`config.mk`:
```
export PLATFORM = ihp-sg13g2
export DESIGN_NAME = parity_rr_arbiter_flat
export DESIGN_NICKNAME = d
export VERILOG_FILES = /design/src/rtl/parity_rr_arbiter_if.sv /design/src/rtl/parity_rr_arbiter.sv /design/src/flat_wrapper.sv
export SDC_FILE = /design/constraint.sdc
export NUM_CORES = 1
export LEC_CHECK = 0
export BUFFER_PORTS_ARGS = -buffer_cell sg13g2_buf_1
export CELL_PAD_IN_SITES_DETAIL_PLACEMENT = 1
export CELL_PAD_IN_SITES_GLOBAL_PLACEMENT = 1
export CORE_MARGIN = 20
export CORE_UTILIZATION = 38
export DETAILED_ROUTE_END_ITERATION = 7
export PLACE_DENSITY = 0.82
export RECOVER_POWER = 100
export SYNTH_ARGS = -nofsm -noshare
export SYNTH_HDL_FRONTEND = slang
export SYNTH_SLANG_ARGS = --single-unit
```
`constraint.sdc`:
```
create_clock -name clk -period 1.2 [get_ports clk]
set_input_delay 0.12 -clock clk [delete_from_list [all_inputs] [get_ports clk]]
set_output_delay 0.12 -clock clk [all_outputs]
set_load 0.05 [all_outputs]
```
`src/rtl/parity_rr_arbiter_if.sv`:
```
// Requester/result bus between byte producers, the parity arbiter and the parity consumer.
// Latency: none (wires only).
// Backpressure: out_rdy from the consumer side; producers see it only through gnt.
interface parity_rr_arbiter_if #(
    parameter int NREQ = 4,
    parameter int DW   = 8,
    parameter int IDW  = 2
);
    logic [NREQ-1:0]    req;
    logic [NREQ*DW-1:0] din;
    logic [NREQ-1:0]    gnt;
    logic               out_vld;
    logic               out_rdy;
    logic [DW-1:0]      out_data;
    logic               out_par;
    logic [IDW-1:0]     out_id;
`ifdef PAR_ARB_LOCK_EN
    logic [NREQ-1:0]    lock;

    // Producer/consumer side
    modport master (
        output req, din, out_rdy, lock,
        input  gnt, out_vld, out_data, out_par, out_id
    );

    // Arbiter side
    modport slave (
        input  req, din, out_rdy, lock,
        output gnt, out_vld, out_data, out_par, out_id
    );
`else
    // Producer/consumer side
    modport master (
        output req, din, out_rdy,
        input  gnt, out_vld, out_data, out_par, out_id
    );

    // Arbiter side
    modport slave (
        input  req, din, out_rdy,
        output gnt, out_vld, out_data, out_par, out_id
    );
`endif
endinterface

```
`src/rtl/parity_rr_arbiter.sv`:
```
// Round-robin arbiter sharing one registered even-parity unit between NREQ byte requesters.
// Latency: grant in cycle N, tagged result in the output slot in cycle N+1; one result per cycle.
// Backpressure: a FULL slot with out_rdy=0 suppresses all grants; drain and capture may share an edge.
// Optional burst lock is built when the macro PAR_ARB_LOCK_EN is defined.
module parity_rr_arbiter #(
    parameter int NREQ = 4,
    parameter int DW   = 8,
    parameter int IDW  = 2
) (
    input  logic              clk,
    input  logic              rst,
    parity_rr_arbiter_if.slave bus
);

    logic            accept;
    logic [NREQ-1:0] eff_req;
    logic            gnt_vld;
    logic [IDW-1:0]  gnt_idx;
    logic [IDW-1:0]  nxt_idx;
    logic [IDW-1:0]  ptr;
    logic [IDW:0]    cand;

`ifdef PAR_ARB_LOCK_EN
    typedef enum logic {UNLOCKED, LOCKED} lock_st_t;
    lock_st_t       lock_st;
    logic [IDW-1:0] owner;
`endif

    // The slot can take a new result when empty or when it is being drained this cycle.
    assign accept = !bus.out_vld || bus.out_rdy;

    // While a burst is locked only its owner is visible to the search.
    always_comb begin
        eff_req = bus.req;
`ifdef PAR_ARB_LOCK_EN
        if (lock_st == LOCKED) begin
            eff_req = bus.req & (NREQ'(1) << owner);
        end
`endif
    end

    // First requesting index at or above ptr, wrapping modulo NREQ; nothing in reset or when stalled.
    always_comb begin
        gnt_vld = 1'b0;
        gnt_idx = '0;
        cand    = '0;
        for (int k = 0; k < NREQ; k++) begin
            cand = {1'b0, ptr} + (IDW+1)'(k);
            if (cand >= (IDW+1)'(NREQ)) begin
                cand = cand - (IDW+1)'(NREQ);
            end
            if (!gnt_vld && !rst && accept && eff_req[cand[IDW-1:0]]) begin
                gnt_vld = 1'b1;
                gnt_idx = cand[IDW-1:0];
            end
        end
    end

    assign nxt_idx = (gnt_idx == IDW'(NREQ-1)) ? '0 : gnt_idx + IDW'(1);
    assign bus.gnt = gnt_vld ? (NREQ'(1) << gnt_idx) : '0;

    // Output slot, rotation pointer and (optionally) burst-lock state.
    always_ff @(posedge clk) begin
        if (rst) begin
            bus.out_vld  <= 1'b0;
            bus.out_data <= '0;
            bus.out_par  <= 1'b0;
            bus.out_id   <= '0;
            ptr          <= '0;
`ifdef PAR_ARB_LOCK_EN
            lock_st      <= UNLOCKED;
            owner        <= '0;
`endif
        end else begin
            if (gnt_vld) begin
                bus.out_vld  <= 1'b1;
                bus.out_data <= bus.din[gnt_idx*DW +: DW];
                bus.out_par  <= ^bus.din[gnt_idx*DW +: DW];
                bus.out_id   <= gnt_idx;
`ifdef PAR_ARB_LOCK_EN
                // ptr freezes for the whole burst and moves past the owner on its last beat.
                if (lock_st == UNLOCKED) begin
                    if (bus.lock[gnt_idx]) begin
                        lock_st <= LOCKED;
                        owner   <= gnt_idx;
                    end else begin
                        ptr <= nxt_idx;
                    end
                end else if (!bus.lock[gnt_idx]) begin
                    lock_st <= UNLOCKED;
                    ptr     <= nxt_idx;
                end
`else
                ptr <= nxt_idx;
`endif
            end else if (bus.out_vld && bus.out_rdy) begin
                bus.out_vld <= 1'b0;
            end
        end
    end

endmodule

```
`src/flat_wrapper.sv`:
```
// flat-port wrapper written by rule: the top's interface ports become plain ports
module parity_rr_arbiter_flat 
#(
    parameter int NREQ = 4,
    parameter int DW   = 8,
    parameter int IDW  = 2
)
  (clk, rst, bus_req, bus_din, bus_out_rdy, bus_gnt, bus_out_vld, bus_out_data, bus_out_par, bus_out_id);
  parity_rr_arbiter_if #(.NREQ(NREQ), .DW(DW), .IDW(IDW)) bus_i ();
  input  logic clk;
  input  logic rst;
  input wire logic [$bits(bus_i.req)-1:0] bus_req;
  input wire logic [$bits(bus_i.din)-1:0] bus_din;
  input wire logic [$bits(bus_i.out_rdy)-1:0] bus_out_rdy;
  output wire logic [$bits(bus_i.gnt)-1:0] bus_gnt;
  output wire logic [$bits(bus_i.out_vld)-1:0] bus_out_vld;
  output wire logic [$bits(bus_i.out_data)-1:0] bus_out_data;
  output wire logic [$bits(bus_i.out_par)-1:0] bus_out_par;
  output wire logic [$bits(bus_i.out_id)-1:0] bus_out_id;
  assign bus_i.req = bus_req;
  assign bus_i.din = bus_din;
  assign bus_i.out_rdy = bus_out_rdy;
  assign bus_gnt = bus_i.gnt;
  assign bus_out_vld = bus_i.out_vld;
  assign bus_out_data = bus_i.out_data;
  assign bus_out_par = bus_i.out_par;
  assign bus_out_id = bus_i.out_id;
  parity_rr_arbiter #(.NREQ(NREQ), .DW(DW), .IDW(IDW)) u_core (.clk(clk), .rst(rst), .bus(bus_i));
endmodule
```
=== Word-level counts from Yosys, hierarchy flattened ===
Cells that the tools add are included.

* Add/sub/neg operators: 8
* Order comparisons: 8
* Equality and inequality tests: 1
* Shift-type cells: 2
* Muxes and demuxes: 24
* Reductions and logical operators: 20

{| class="wikitable"
|+ Operator list
! cell !! number
|-
| $shiftx A32 B6 Y8 || 1
|-
| $mux W2 || 9
|-
| $logic_and A1 B1 Y1 || 12
|-
| $lt A2 B3 Y1 const B || 4
|-
| $mux W1 || 10
|-
| $ge A3 B3 Y1 const B || 3
|-
| $bmux W1 S2 || 4
|-
| $reduce_xor A8 Y1 || 1
|-
| $sub A2 B1 Y2 const B || 4
|-
| $add A2 B2 Y3 const B || 2
|-
| $logic_not A1 Y1 || 5
|-
| $mux W4 || 1
|-
| $shl A1 B2 Y4 const A || 1
|-
| $add A2 B1 Y3 const B || 1
|-
| $ge A2 B3 Y1 const B || 1
|-
| $add A2 B1 Y2 const B || 1
|-
| $eq A2 B2 Y1 const B || 1
|-
| $reduce_bool A2 Y1 || 1
|-
| $logic_or A1 B1 Y1 || 1
|}

* Flip-flop bits (word level): 14

=== Logic depth before layout (Yosys ltp) ===
Gate-level depths: netlist of run 1.

* Word-level depth: 23
* Mapped depth: 7
* Mapped depth without buffers: 6

=== Worst setup path after synthesis of run 1 ===
Ideal clock, no wire load.

* Kind: register to output
* Start point: register u_core.bus.out_vld (netlist name)
* End point: output bus_gnt[0]
* Arrival: 1,275 ps
* Data required time: 1,080 ps
* Setup slack: -195 ps
* Cell stages (with the launch flop): 6
* Cells stage by stage: dfrbpq_1 nand2b_1 nor2b_2 nand2b_1 buf_2 nor3_1

* Cells in the longest elaborated chain, start to end: 22

{| class="wikitable"
|+ RTL lines
! item !! RTL line !! source
|-
| $logic_not A1 Y1 (*) || parity_rr_arbiter.sv:30 || <nowiki>assign accept = !bus.out_vld || bus.out_rdy;</nowiki>
|-
| $logic_or A1 B1 Y1 (*) || parity_rr_arbiter.sv:30 ||
|-
| $logic_and A1 B1 Y1 (2 in series) || parity_rr_arbiter.sv:52 || <nowiki>if (!gnt_vld && !rst && accept && eff_req[cand[IDW-1:0]]) begin</nowiki>
|-
| $mux W1 || parity_rr_arbiter.sv:52 ||
|-
| $logic_not A1 Y1 || parity_rr_arbiter.sv:52 ||
|-
| $logic_and A1 B1 Y1 (3 in series) || parity_rr_arbiter.sv:52 ||
|-
| $mux W1 || parity_rr_arbiter.sv:52 ||
|-
| $logic_not A1 Y1 || parity_rr_arbiter.sv:52 ||
|-
| $logic_and A1 B1 Y1 (3 in series) || parity_rr_arbiter.sv:52 ||
|-
| $mux W1 || parity_rr_arbiter.sv:52 ||
|-
| $logic_not A1 Y1 || parity_rr_arbiter.sv:52 ||
|-
| $logic_and A1 B1 Y1 (3 in series) || parity_rr_arbiter.sv:52 ||
|-
| $mux W2 || parity_rr_arbiter.sv:52 ||
|-
| $shl A1 B2 Y4 || parity_rr_arbiter.sv:60 || <nowiki>assign bus.gnt = gnt_vld ? (NREQ'(1) << gnt_idx) : '0;</nowiki>
|-
| $mux W4 (*) || parity_rr_arbiter.sv:60 ||
|-
| end: declaration || flat_wrapper.sv:15 || <nowiki>output wire logic [$bits(bus_i.gnt)-1:0] bus_gnt;</nowiki>
|}

Every way passes the cells marked *; elsewhere a longest branch is shown, timed or not.

=== Worst setup path in the final report of run 1 ===
* Start point: register u_core.ptr[1]
* End point: register u_core.bus.out_data[6] (netlist name)

* Cells in the longest elaborated chain, start to end: 22

{| class="wikitable"
|+ RTL lines
! item !! RTL line !! source
|-
| start: declaration || parity_rr_arbiter.sv:20 || <nowiki>logic [IDW-1:0] ptr;</nowiki>
|-
| start signal: assignment || parity_rr_arbiter.sv:94 || <nowiki>ptr <= nxt_idx;</nowiki>
|-
| $ge A2 B3 Y1 or $sub A2 B1 Y2 (tied branches) || parity_rr_arbiter.sv:49, parity_rr_arbiter.sv:50 ||
|-
| $mux W2 || parity_rr_arbiter.sv:49 || <nowiki>if (cand >= (IDW+1)'(NREQ)) begin</nowiki>
|-
| $bmux W1 S2 || parity_rr_arbiter.sv:52 ||
|-
| $mux W1 (implied by the code) || parity_rr_arbiter.sv:52 ||
|-
| $logic_and A1 B1 Y1 || parity_rr_arbiter.sv:52 ||
|-
| $mux W1 || parity_rr_arbiter.sv:52 ||
|-
| $logic_not A1 Y1 || parity_rr_arbiter.sv:52 ||
|-
| $logic_and A1 B1 Y1 (3 in series) || parity_rr_arbiter.sv:52 ||
|-
| $mux W1 || parity_rr_arbiter.sv:52 ||
|-
| $logic_not A1 Y1 || parity_rr_arbiter.sv:52 ||
|-
| $logic_and A1 B1 Y1 (3 in series) || parity_rr_arbiter.sv:52 ||
|-
| $mux W1 || parity_rr_arbiter.sv:52 ||
|-
| $logic_not A1 Y1 || parity_rr_arbiter.sv:52 ||
|-
| $logic_and A1 B1 Y1 (3 in series) || parity_rr_arbiter.sv:52 ||
|-
| $mux W2 || parity_rr_arbiter.sv:52 ||
|-
| $shiftx A32 B6 Y8 || parity_rr_arbiter.sv:77 || <nowiki>bus.out_data <= bus.din[gnt_idx*DW +: DW];</nowiki>
|}

Several ways; a longest one is shown, not always the timed one. The select of a mux whose other input is x is not followed.
A chain may end at the register's enable or synchronous reset.

==> results of run 1 <==
-- per-stage QoR --
step	setup TNS, ps	util [%]	cells	area, µm²	power [mW]
4_1_cts	-63.44	55.23	200	2932	1.448
3_5_place_dp	-20.12	51.81	189	2751	1.222
3_3_place_gp	0	51.81	189	2751	1.204
5_1_grt	-1191	57.18	207	3035	1.520
6_report	-319.6	57.18	207	3035	1.459
2_1_floorplan	0	-	130	2215	1.066
-- Yosys cell counts --
cell	count	area, µm²
buf_4	2	29.03
buf_1	1	7.258
buf_8	1	23.59
nor2b_1	13	117.9
and2_1	1	9.072
nor3_1	1	9.072
nor4_1	1	10.89
nand4_1	1	10.89
dfrbpq_1	14	685.8
inv_1	3	16.33
nand3_1	1	9.072
mux2_1	10	181.4
tiehi	1	7.258
a21oi_1	9	81.65
mux4_1	8	304.8
a21o_1	1	12.70
a221oi_1	1	14.52
nand2b_1	4	36.29
nor2_1	4	29.03
nor2b_2	1	12.70
nand2_1	5	36.29
buf_2	1	9.072
o21ai_1	4	36.29
xnor2_1	29	420.9
-- final cells by class --
type                            instances  area [µm²]
Clock buffer                            4       50.80
Tie cell                               14       101.6
Sequential cell                        14       691.3
Timing Repair Buffer                   78       798.3
Inverter                                3       18.14
Multi-Input combinational cell         94        1375
Fill cell                             376        2273
-- final timing paths --
kind,end,slack (ps),depth (start not counted)
max,u_core.bus.out_data[6]$_SDFFE_PP0P_,-90,8
min,u_core.bus.out_vld$_SDFFE_PP0P_,180,3
max reg2reg,u_core.bus.out_data[6]$_SDFFE_PP0P_,-90,8
min reg2reg,u_core.bus.out_id[1]$_SDFFE_PP0P_,300,2
-- layer usage --
metal,up-vias,part of all wire [%],global-route usage [%]
Metal5,-,0,0
Metal4,0,0.34,0
Metal3,4,41,8.291
Metal2,481,59,15.73
Metal1,593,-,-
-- state kept, by name (all words and copies together), names as in the netlist --
name	cells
u_core.bus.out_data	8
u_core.bus.out_id	2
u_core.ptr	2
u_core.bus.out_par	1
u_core.bus.out_vld	1
-- worst min-delay path, stage by stage --
cell      delay (ps)
buf_1             50
nand2b_1          80
a21oi_1           60
-- power breakdown --
| group | switching (mW) | internal (mW) |
|---|---|---|
| registers | 0.0203 | 0.696 |
| clock network | 0.0939 | 0.102 |
| logic | 0.273 | 0.274 |
-- cells by family (layout without fill, tap and decap cells) --
group           after synthesis  after routing
mux                          18             18
flops                        14             14
xor+xnor                     29             29
buf+inv                       8             85
other cells                   1             14
compound gates               15             15
simple gates                 32             32
-- repair_timing --
action | 4_1_cts | 5_1_grt
hold endpoints to repair | 0 | 0
endpoints found under the setup margin | 6 | 13
pin swaps | 7 | 8
gates cloned | 0 | 0
setup buffers | 8 | 8
resized for setup | 8 | 12
==> flow_metrics.tcl, run 1 <==
set metrics [dict create \
    status "finished, violations left" \
    n_tap_cell 0 \
    hold_violations 0 \
    peakVddDrop_uv 2968 \
    holdWs_ps 177.1 \
    mostFrequentLayoutCell "buf_1" \
    min_period_ps 1293 \
    cts_buffers 3 \
    cp_num_buf_inv 2 \
    critical_path.cell_chain "nor2b_2 -> o21ai_1 -> nand3_1 -> buf_1 -> nor2b_2 -> buf_2 -> mux4_1 -> mux2_1" \
    wl_um 5600 \
    leakagePower_nw 141.1 \
    yosys.area_share.xor_xnor_pct 19.93 \
    p_per_area_nw_per_um2 480.7 \
    die_y_um 114.6 \
    root_buffer "buf_4" \
    cp_max_fo 6 \
    r2r-start "u_core.ptr[1]$_SDFFE_PP0P_" \
    routedWlPerCell_um 27.05 \
    layout-drive-gt1-share_pct 16.91 \
    metal2_length_um 3312 \
    fmax_mhz 773.4 \
    io_buffers 54 \
    relSlewSlack_pct 90.52 \
    fp-row-count 19 \
    dieArea_um2 13120 \
    maxCapViolCount 0 \
    hold_buffers 0 \
    post-route-period-util_pct 107.8 \
    first_global_vias 1243 \
    avgViaCountPerCell 5.208 \
    vias 1078 \
    ant_nets 0 \
    synth.avg_cell_area_um2 18.05 \
    fin_ws_ps -93.04 \
    start_kind "flop" \
    ys_seq_area_share_pct 32.47 \
    area_delta_synth_final_pct 43.73 \
    crit_slowest_cell "dfrbpq_2" \
    grt_max_degree 9 \
    crit_family "multiplexers" \
    fin_worst_skew_ps 2.956 \
    dr_wl_metal3_um 2268 \
    hold_path.class "in -> reg" \
    dpl.hpwl_um 4626 \
    cts_sinks 14 \
    cp_common_cell "nor2b_2" \
    maxSlewViolCount 0 \
    synth-seq-cells 14 \
    worstMarginPinSlew_ps 237.7 \
    diodes 0 \
    ys_warn_count 1 \
    die_x_um 114.6 \
    end_kind "flop" \
    violations "setup timing" \
    yosys.area_share.simple_pct 13.32 \
    synth_comb_area_leader "multiplexers" \
    drt-initial-drc-count 30 \
    synth_compound_area_share_pct 6.873 \
    nets 247 \
    drv_fanout 0 \
    ys_types 24 \
    worst_ep_arrival_time_ps 1350 \
    cts_tree "done" \
    critPathKind "reg -> reg" \
    pre_cts_ws_ps -17.33 \
    rsz0062_at_grt "yes" \
    core_um2 5309 \
    antenna_found_initial 0 \
    final_cell_mix "buf_1, xnor2_1, tiehi" \
    clock_path_buffers 2 \
    grtUsageTotal_pct 5.766 \
    gr-total-overflow 0 \
    setup_viol 8 \
    worstSkewPairLatency_ps 170 \
    min_from "bus_out_rdy" \
    cp_slowest_stage_delay_ps 230 \
    clk_pin_slew_ps 50 \
    start_util_pct 39.78 \
    dr_wl_metal4_um 19 \
    critPathLaunch "u_core.ptr[1]$_SDFFE_PP0P_" \
    drc 0 \
    crit_required_ps 1260 \
    grt_pass1_wl_um 8229 \
    synthesis.instances 117 \
    syn-cell-area_um2 2112 \
    gp_congestion 0.5809 \
    dr.pass1.iters 3 \
    pin_count 55 \
    synth_mux_area_share_pct 23.02 \
    cts_htree_levels 1 \
]
(Power assumes the default switching activity.)
==> run 2, diff against run 1 <==
- CORE_UTILIZATION: 38 -> 40
- CTS_CLUSTER_SIZE: default -> 7
- PLACE_DENSITY: 0.82 -> 0.86
- clock period: 1.2 -> 1.6 ns (I/O delays scaled with it)
==> run 2 against run 1 <==
Compared with the run above:
- the run now ends clean
- power fell by 30%
- setup slack better by 230 ps
- clock power decreased by 27%
- first-iteration DRC count grew 10%
- via count shrank 3.2%
- sequential power shrank 26%
- worst hold slack gained 18 ps
- die area is 3.3% lower
- wire length shrank 6.9%
- cell count shrank 8.7%
- register-to-register slack better by 230 ps
- critical endpoint is now bus_gnt[0]
- highest routed layer unchanged
==> flow_metrics.tcl, run 2 (synthesis results as in run 1) <==
set metrics [dict create \
    status "completed" \
    cts_sinks 14 \
    reg2reg_to "u_core.bus.out_data[4]$_SDFFE_PP0P_" \
    crit_family "simple AND/OR/NAND/NOR gates" \
    setup_viol 0 \
    drv_fanout 0 \
    dieArea_um2 12690 \
    pin_count 55 \
    n_tap_cell 0 \
    start_util_pct 42.83 \
    fin_worst_skew_ps 1.786 \
    multi_input_area_um2 1339 \
    end_kind "output port" \
    gp_congestion 0.6034 \
    die_x_um 112.7 \
    first_global_vias 1206 \
    fillers 351 \
    p_sw_share_pct 27.11 \
    fmax_mhz 682.6 \
    wl_um 5216 \
    layout-drive-gt1-share_pct 2.646 \
    cts_buffers 3 \
    p_int_uw 743.8 \
    antenna_found_initial 0 \
    p_per_area_nw_per_um2 388.2 \
    cts_htree_levels 1 \
    nets 230 \
    min_from "bus_out_rdy" \
    pwr-share-seq_pct 52.4 \
    die_y_um 112.7 \
    drc 0 \
    routedWlPerCell_um 27.60 \
    clock_path_buffers 2 \
    area_delta_synth_final_pct 24.48 \
    cp_slowest_stage_delay_ps 310 \
    diodes 0 \
    start_kind "flop" \
    grt_max_degree 9 \
    io_buffers 54 \
    worst_ep_arrival_time_ps 1300 \
    cp_num_buf_inv 1 \
    gr-total-overflow 0 \
    critical_path.cell_chain "nand2_1 -> a21oi_1 -> o21ai_1 -> nor2b_1 -> nor3_1 -> buf_1" \
    fp-row-count 18 \
    r2r-start "u_core.ptr[1]$_SDFFE_PP0P_" \
    avgViaCountPerCell 5.519 \
    crit_required_ps 1440 \
    rrSetupSlack_ps 140 \
    core_um2 4932 \
    worst_hold_path.endpoint "u_core.bus.out_vld$_SDFFE_PP0P_" \
    vias 1043 \
    root_buffer "buf_4" \
    dr.pass1.iters 4 \
    final_cell_mix "buf_1, xnor2_1, dfrbpq_1, tiehi, nor2b_1" \
    leakagePower_nw 138.9 \
    holdWs_ps 195.4 \
    grtUsageTotal_pct 5.844 \
    reg.largest.list "u_core.bus.out_data x8, u_core.bus.out_id x2, u_core.ptr x2" \
    hold_violations 0 \
    cts_tree "done" \
    largest_register_ff_count 8 \
    setup_tns_ps 0 \
    top_register "u_core.bus.out_data" \
    rsz0062_at_grt "no" \
    power.switching_uw 276.7 \
    p_comb_share_pct 33.6 \
    post-route-period-util_pct 91.56 \
    grt_pass1_wl_um 8042 \
    crit_slowest_cell "nor2b_1" \
    r2r_cells 7 \
    mostFrequentLayoutCell "buf_1" \
    worstSkewPairLatency_ps 180 \
    worstMarginPinSlew_ps 303.4 \
    min_path_cells 3 \
    critPathKind "reg -> out" \
    clock_power_share_pct 14.0 \
    clk_pin_slew_ps 50 \
    dpl.hpwl_um 4689 \
    min_period_ps 1465 \
    ant_nets 0 \
    hold_buffers 0 \
    hold_path.class "in -> reg" \
    relSlewSlack_pct 87.90 \
    register_area_um2 685.8 \
    maxCapViolCount 0 \
    drt-initial-drc-count 33 \
    maxSlewViolCount 0 \
    peakVddDrop_uv 1893 \
    cp_max_fo 7 \
]
==> run 2: cell types whose count changed in the layout (fill, tap and decap cells not counted), moves of 4 or more <==
cell	before	now
buf_2	4	0
buf_8	11	0
nor2b_2	5	1
nor2b_1	9	13
==> run 2: cell type report <==
type                            count  share of cell area (%)
Clock buffer                        3                   1.656
Inverter                            3                  0.6211
Multi-Input combinational cell     94                   50.93
Sequential cell                    14                   26.09
Tie cell                           14                   3.865
Timing Repair Buffer               61                   16.84
==> run 2: worst max-delay path by stage <==
stage / startpoint / slack [ps] / depth (start not counted) / end
5_1_grt: u_core.ptr[1]$_SDFFE_PP0P_ / 20 / 6 / bus_gnt[0]
2_1_floorplan: u_core.bus.out_vld$_SDFFE_PP0P_ / 170 / 5 / bus_gnt[0]
3_3_place_gp: bus_req[3] / 210 / 8 / u_core.bus.out_data[5]$_SDFFE_PP0P_
3_5_place_dp: bus_req[3] / 110 / 8 / u_core.bus.out_data[4]$_SDFFE_PP0P_
4_1_cts: u_core.ptr[1]$_SDFFE_PP0P_ / 60 / 6 / bus_gnt[1]
6_report: u_core.ptr[1]$_SDFFE_PP0P_ / 140 / 6 / bus_gnt[0]
==> run 2: per-stage QoR <==
step | worst slack [ps] | utilization [%] | instances | total power [mW] | area [µm²]
CTS | 63.70 | 53.20 | 189 | 1.026 | 2624
finish | 135.1 | 53.31 | 189 | 1.021 | 2629
global placement | 211.8 | 52.32 | 186 | 0.8716 | 2580
detailed placement | 112.1 | 52.32 | 186 | 0.8869 | 2580
floorplan | 165.0 | - | 130 | 0.7975 | 2206
global route | 17.22 | 53.31 | 189 | 1.067 | 2629
==> run 2: timing repair <==
action | CTS | global route
endpoints found under the setup margin | 0 | 2
gates resized for setup | 0 | 1
setup buffers | 0 | 0
==> run 2: metal layers <==
layer	vias up	global-route usage (%)	wire length, µm
Metal1	556	-	-
Metal2	479	14.96	2745
Metal3	8	9.080	2429
Metal4	0	0.1157	41
Metal5	-	0	0
==> run 2: worst register-to-register path, stage by stage, from the launching register on <==
cell,delay [ps]
dfrbpq_1,240
nand2_1,70
a21oi_1,70
o21ai_1,140
nor2b_1,310
buf_1,230
mux4_1,170
mux2_1,120
==> run 2: power by group through the flow <==
| stage | Combinational [mW] | Sequential (mW) | Clock, mW |
|---|---|---|---|
| after floorplan | 0.203 | 0.594 | 0 |
| after global placement | 0.333 | 0.539 | 0 |
| after detailed placement | 0.346 | 0.541 | 0 |
| after CTS | 0.346 | 0.535 | 0.145 |
| after global routing | 0.372 | 0.538 | 0.157 |
| final | 0.343 | 0.534 | 0.143 |
==> run 3, diff against run 2 <==
- CTS_BUF_LIST: default -> sg13g2_buf_16
- CTS_CLUSTER_SIZE: 7 -> default
==> run 3 against run 2 <==
Compared with the run above:
- register-to-register slack lost 20 ps
- sequential share of layout area shrank 0.89 points
- non-clock buffer count unchanged
- largest power group unchanged
- setup slack got worse by 19 ps
- first-iteration DRC count down 9.1%
- critical path depth up 1
- wire length increased by 1.1%
- critical path type is now reg -> reg
- combinational power barely moved
- clock skew shrank 1.6 ps
==> flow_metrics.tcl, run 3 (synthesis results as in run 1) <==
set metrics [dict create \
    r2r_cells 7 \
    fmax_mhz 673.8 \
    ctsResizeCount 0 \
    instances_no_fill 189 \
    dpl.hpwl_um 4689 \
    worst_ep_arrival_time_ps 1490 \
    hold_path.class "in -> reg" \
    start_kind "flop" \
    clock_path_buffers 2 \
    antenna_found_initial 0 \
    die_y_um 112.7 \
    placed_cell_area_um2 2580 \
    postCtsSetupBuffers 0 \
    path_depth 7 \
    clk_pin_slew_ps 20 \
    critPathKind "reg -> reg" \
    rsz0062_at_grt "no" \
    grt_pass1_wl_um 8128 \
    setup_viol 0 \
    dp_cells 186 \
    p_per_area_nw_per_um2 460.5 \
    nets 230 \
    final_area_um2 2722 \
    start_util_pct 42.83 \
    cp_slowest_stage_delay_ps 310 \
    first_global_vias 1203 \
    vias 1054 \
    routedWlPerCell_um 27.90 \
    io_buffers 54 \
    p_total_mw 1.253 \
    drv_fanout 0 \
    leakagePower_nw 136.1 \
    grtUsageTotal_pct 5.951 \
    area_delta_synth_final_pct 28.87 \
    crit_family "simple AND/OR/NAND/NOR gates" \
    peakVddDrop_uv 1901 \
    diodes 0 \
    critical_path.cell_chain "nand2_1 -> a21oi_1 -> o21ai_1 -> nor2b_1 -> buf_1 -> mux4_1 -> mux2_1" \
    avgViaCountPerCell 5.577 \
    status "completed" \
    dieArea_um2 12690 \
    wl_um 5274 \
    gr-total-overflow 0 \
    fillers 342 \
    end_kind "flop" \
    min_period_ps 1484 \
    top_register "u_core.bus.out_data" \
    largest_register_ff_count 8 \
    cts_sinks 14 \
    cp_max_fo 7 \
    maxCapViolCount 0 \
    layout-drive-gt1-share_pct 2.646 \
    reg.largest.list "u_core.bus.out_data x8, u_core.bus.out_id x2, u_core.ptr x2" \
    pin_count 55 \
    relSlewSlack_pct 87.73 \
    fp-row-count 18 \
    die_x_um 112.7 \
    cts_buffers 3 \
    setup_tns_ps 0 \
    drt-initial-drc-count 30 \
    crit_required_ps 1600 \
    crit_slowest_cell "nor2b_1" \
    worstMarginPinSlew_ps 307.7 \
    fin_worst_skew_ps 0.2156 \
    min_path_cells 3 \
    post-route-period-util_pct 92.76 \
    dr_wl_metal4_um 38 \
    drc 0 \
    n_tap_cell 0 \
    core_um2 4932 \
    worstSkewPairLatency_ps 120 \
    dr.pass1.iters 4 \
    hold_buffers 0 \
    gp_congestion 0.6034 \
    dr_wl_metal3_um 2418 \
    hold_violations 0 \
    top_layer "Metal4" \
    cp_num_buf_inv 1 \
    cts_tree "done" \
    cts_htree_levels 1 \
    ant_nets 0 \
    root_buffer "buf_16" \
    maxSlewViolCount 0 \
    metal2_length_um 2818 \
    mostFrequentLayoutCell "buf_1" \
    final_cell_mix "buf_1, xnor2_1, dfrbpq_1, tiehi, nor2b_1" \
    grt_max_degree 9 \
]
==> run 3: worst register-to-register path, delay by kind of cell, from the launching register on <==
kind                   cells  stage delay, ps
AO/OA/AOI/OAI              2             230
multiplexers               2             290
AND/OR/NAND/NOR            2             380
flip-flops                 1             220
buffers and inverters      1             230
==> run 3: final timing paths <==
kind | to | slack [ps] | start
worst min-delay path | u_core.bus.out_vld$_SDFFE_PP0P_ | 260 | bus_out_rdy
worst max-delay path | u_core.bus.out_data[4]$_SDFFE_PP0P_ | 120 | u_core.ptr[1]$_SDFFE_PP0P_
worst min register to register | u_core.bus.out_id[1]$_SDFFE_PP0P_ | 300 | u_core.bus.out_id[1]$_SDFFE_PP0P_
worst max register to register | u_core.bus.out_data[4]$_SDFFE_PP0P_ | 120 | u_core.ptr[1]$_SDFFE_PP0P_
==> run 3: layer usage <==
layer	vias to the layer above	track usage [%]
Metal1	555	-
Metal2	486	15.73
Metal3	13	8.966
Metal4	0	0
Metal5	-	0
==> run 3: final cells by class <==
class | count | area [µm²] | share of cell area, %
tie | 14 | 101.6 | 3.733
multi-input combinational | 94 | 1339 | 49.20
clock buffer | 3 | 136.1 | 5.000
timing repair buffer | 61 | 442.7 | 16.27
inverter | 3 | 16.33 | 0.6000
sequential | 14 | 685.8 | 25.20
==> run 3: stage by stage <==
stage          hold slack [ps]  utilization [%]  worst slack (ps)
2_1_floorplan            271.4                -             165.0
3_3_place_gp             284.8            52.32             211.8
3_5_place_dp             297.3            52.32             112.1
4_1_cts                  255.8            55.08             130.8
5_1_grt                  285.3            55.19             9.620
6_report                 255.3            55.19             115.8
==> run 3: power by group <==
group          switching (mW)  internal, mW  total, mW
clock network          0.0982         0.273      0.371
registers              0.0142         0.523      0.537
logic                   0.190         0.154      0.345
total                   0.303         0.951       1.25
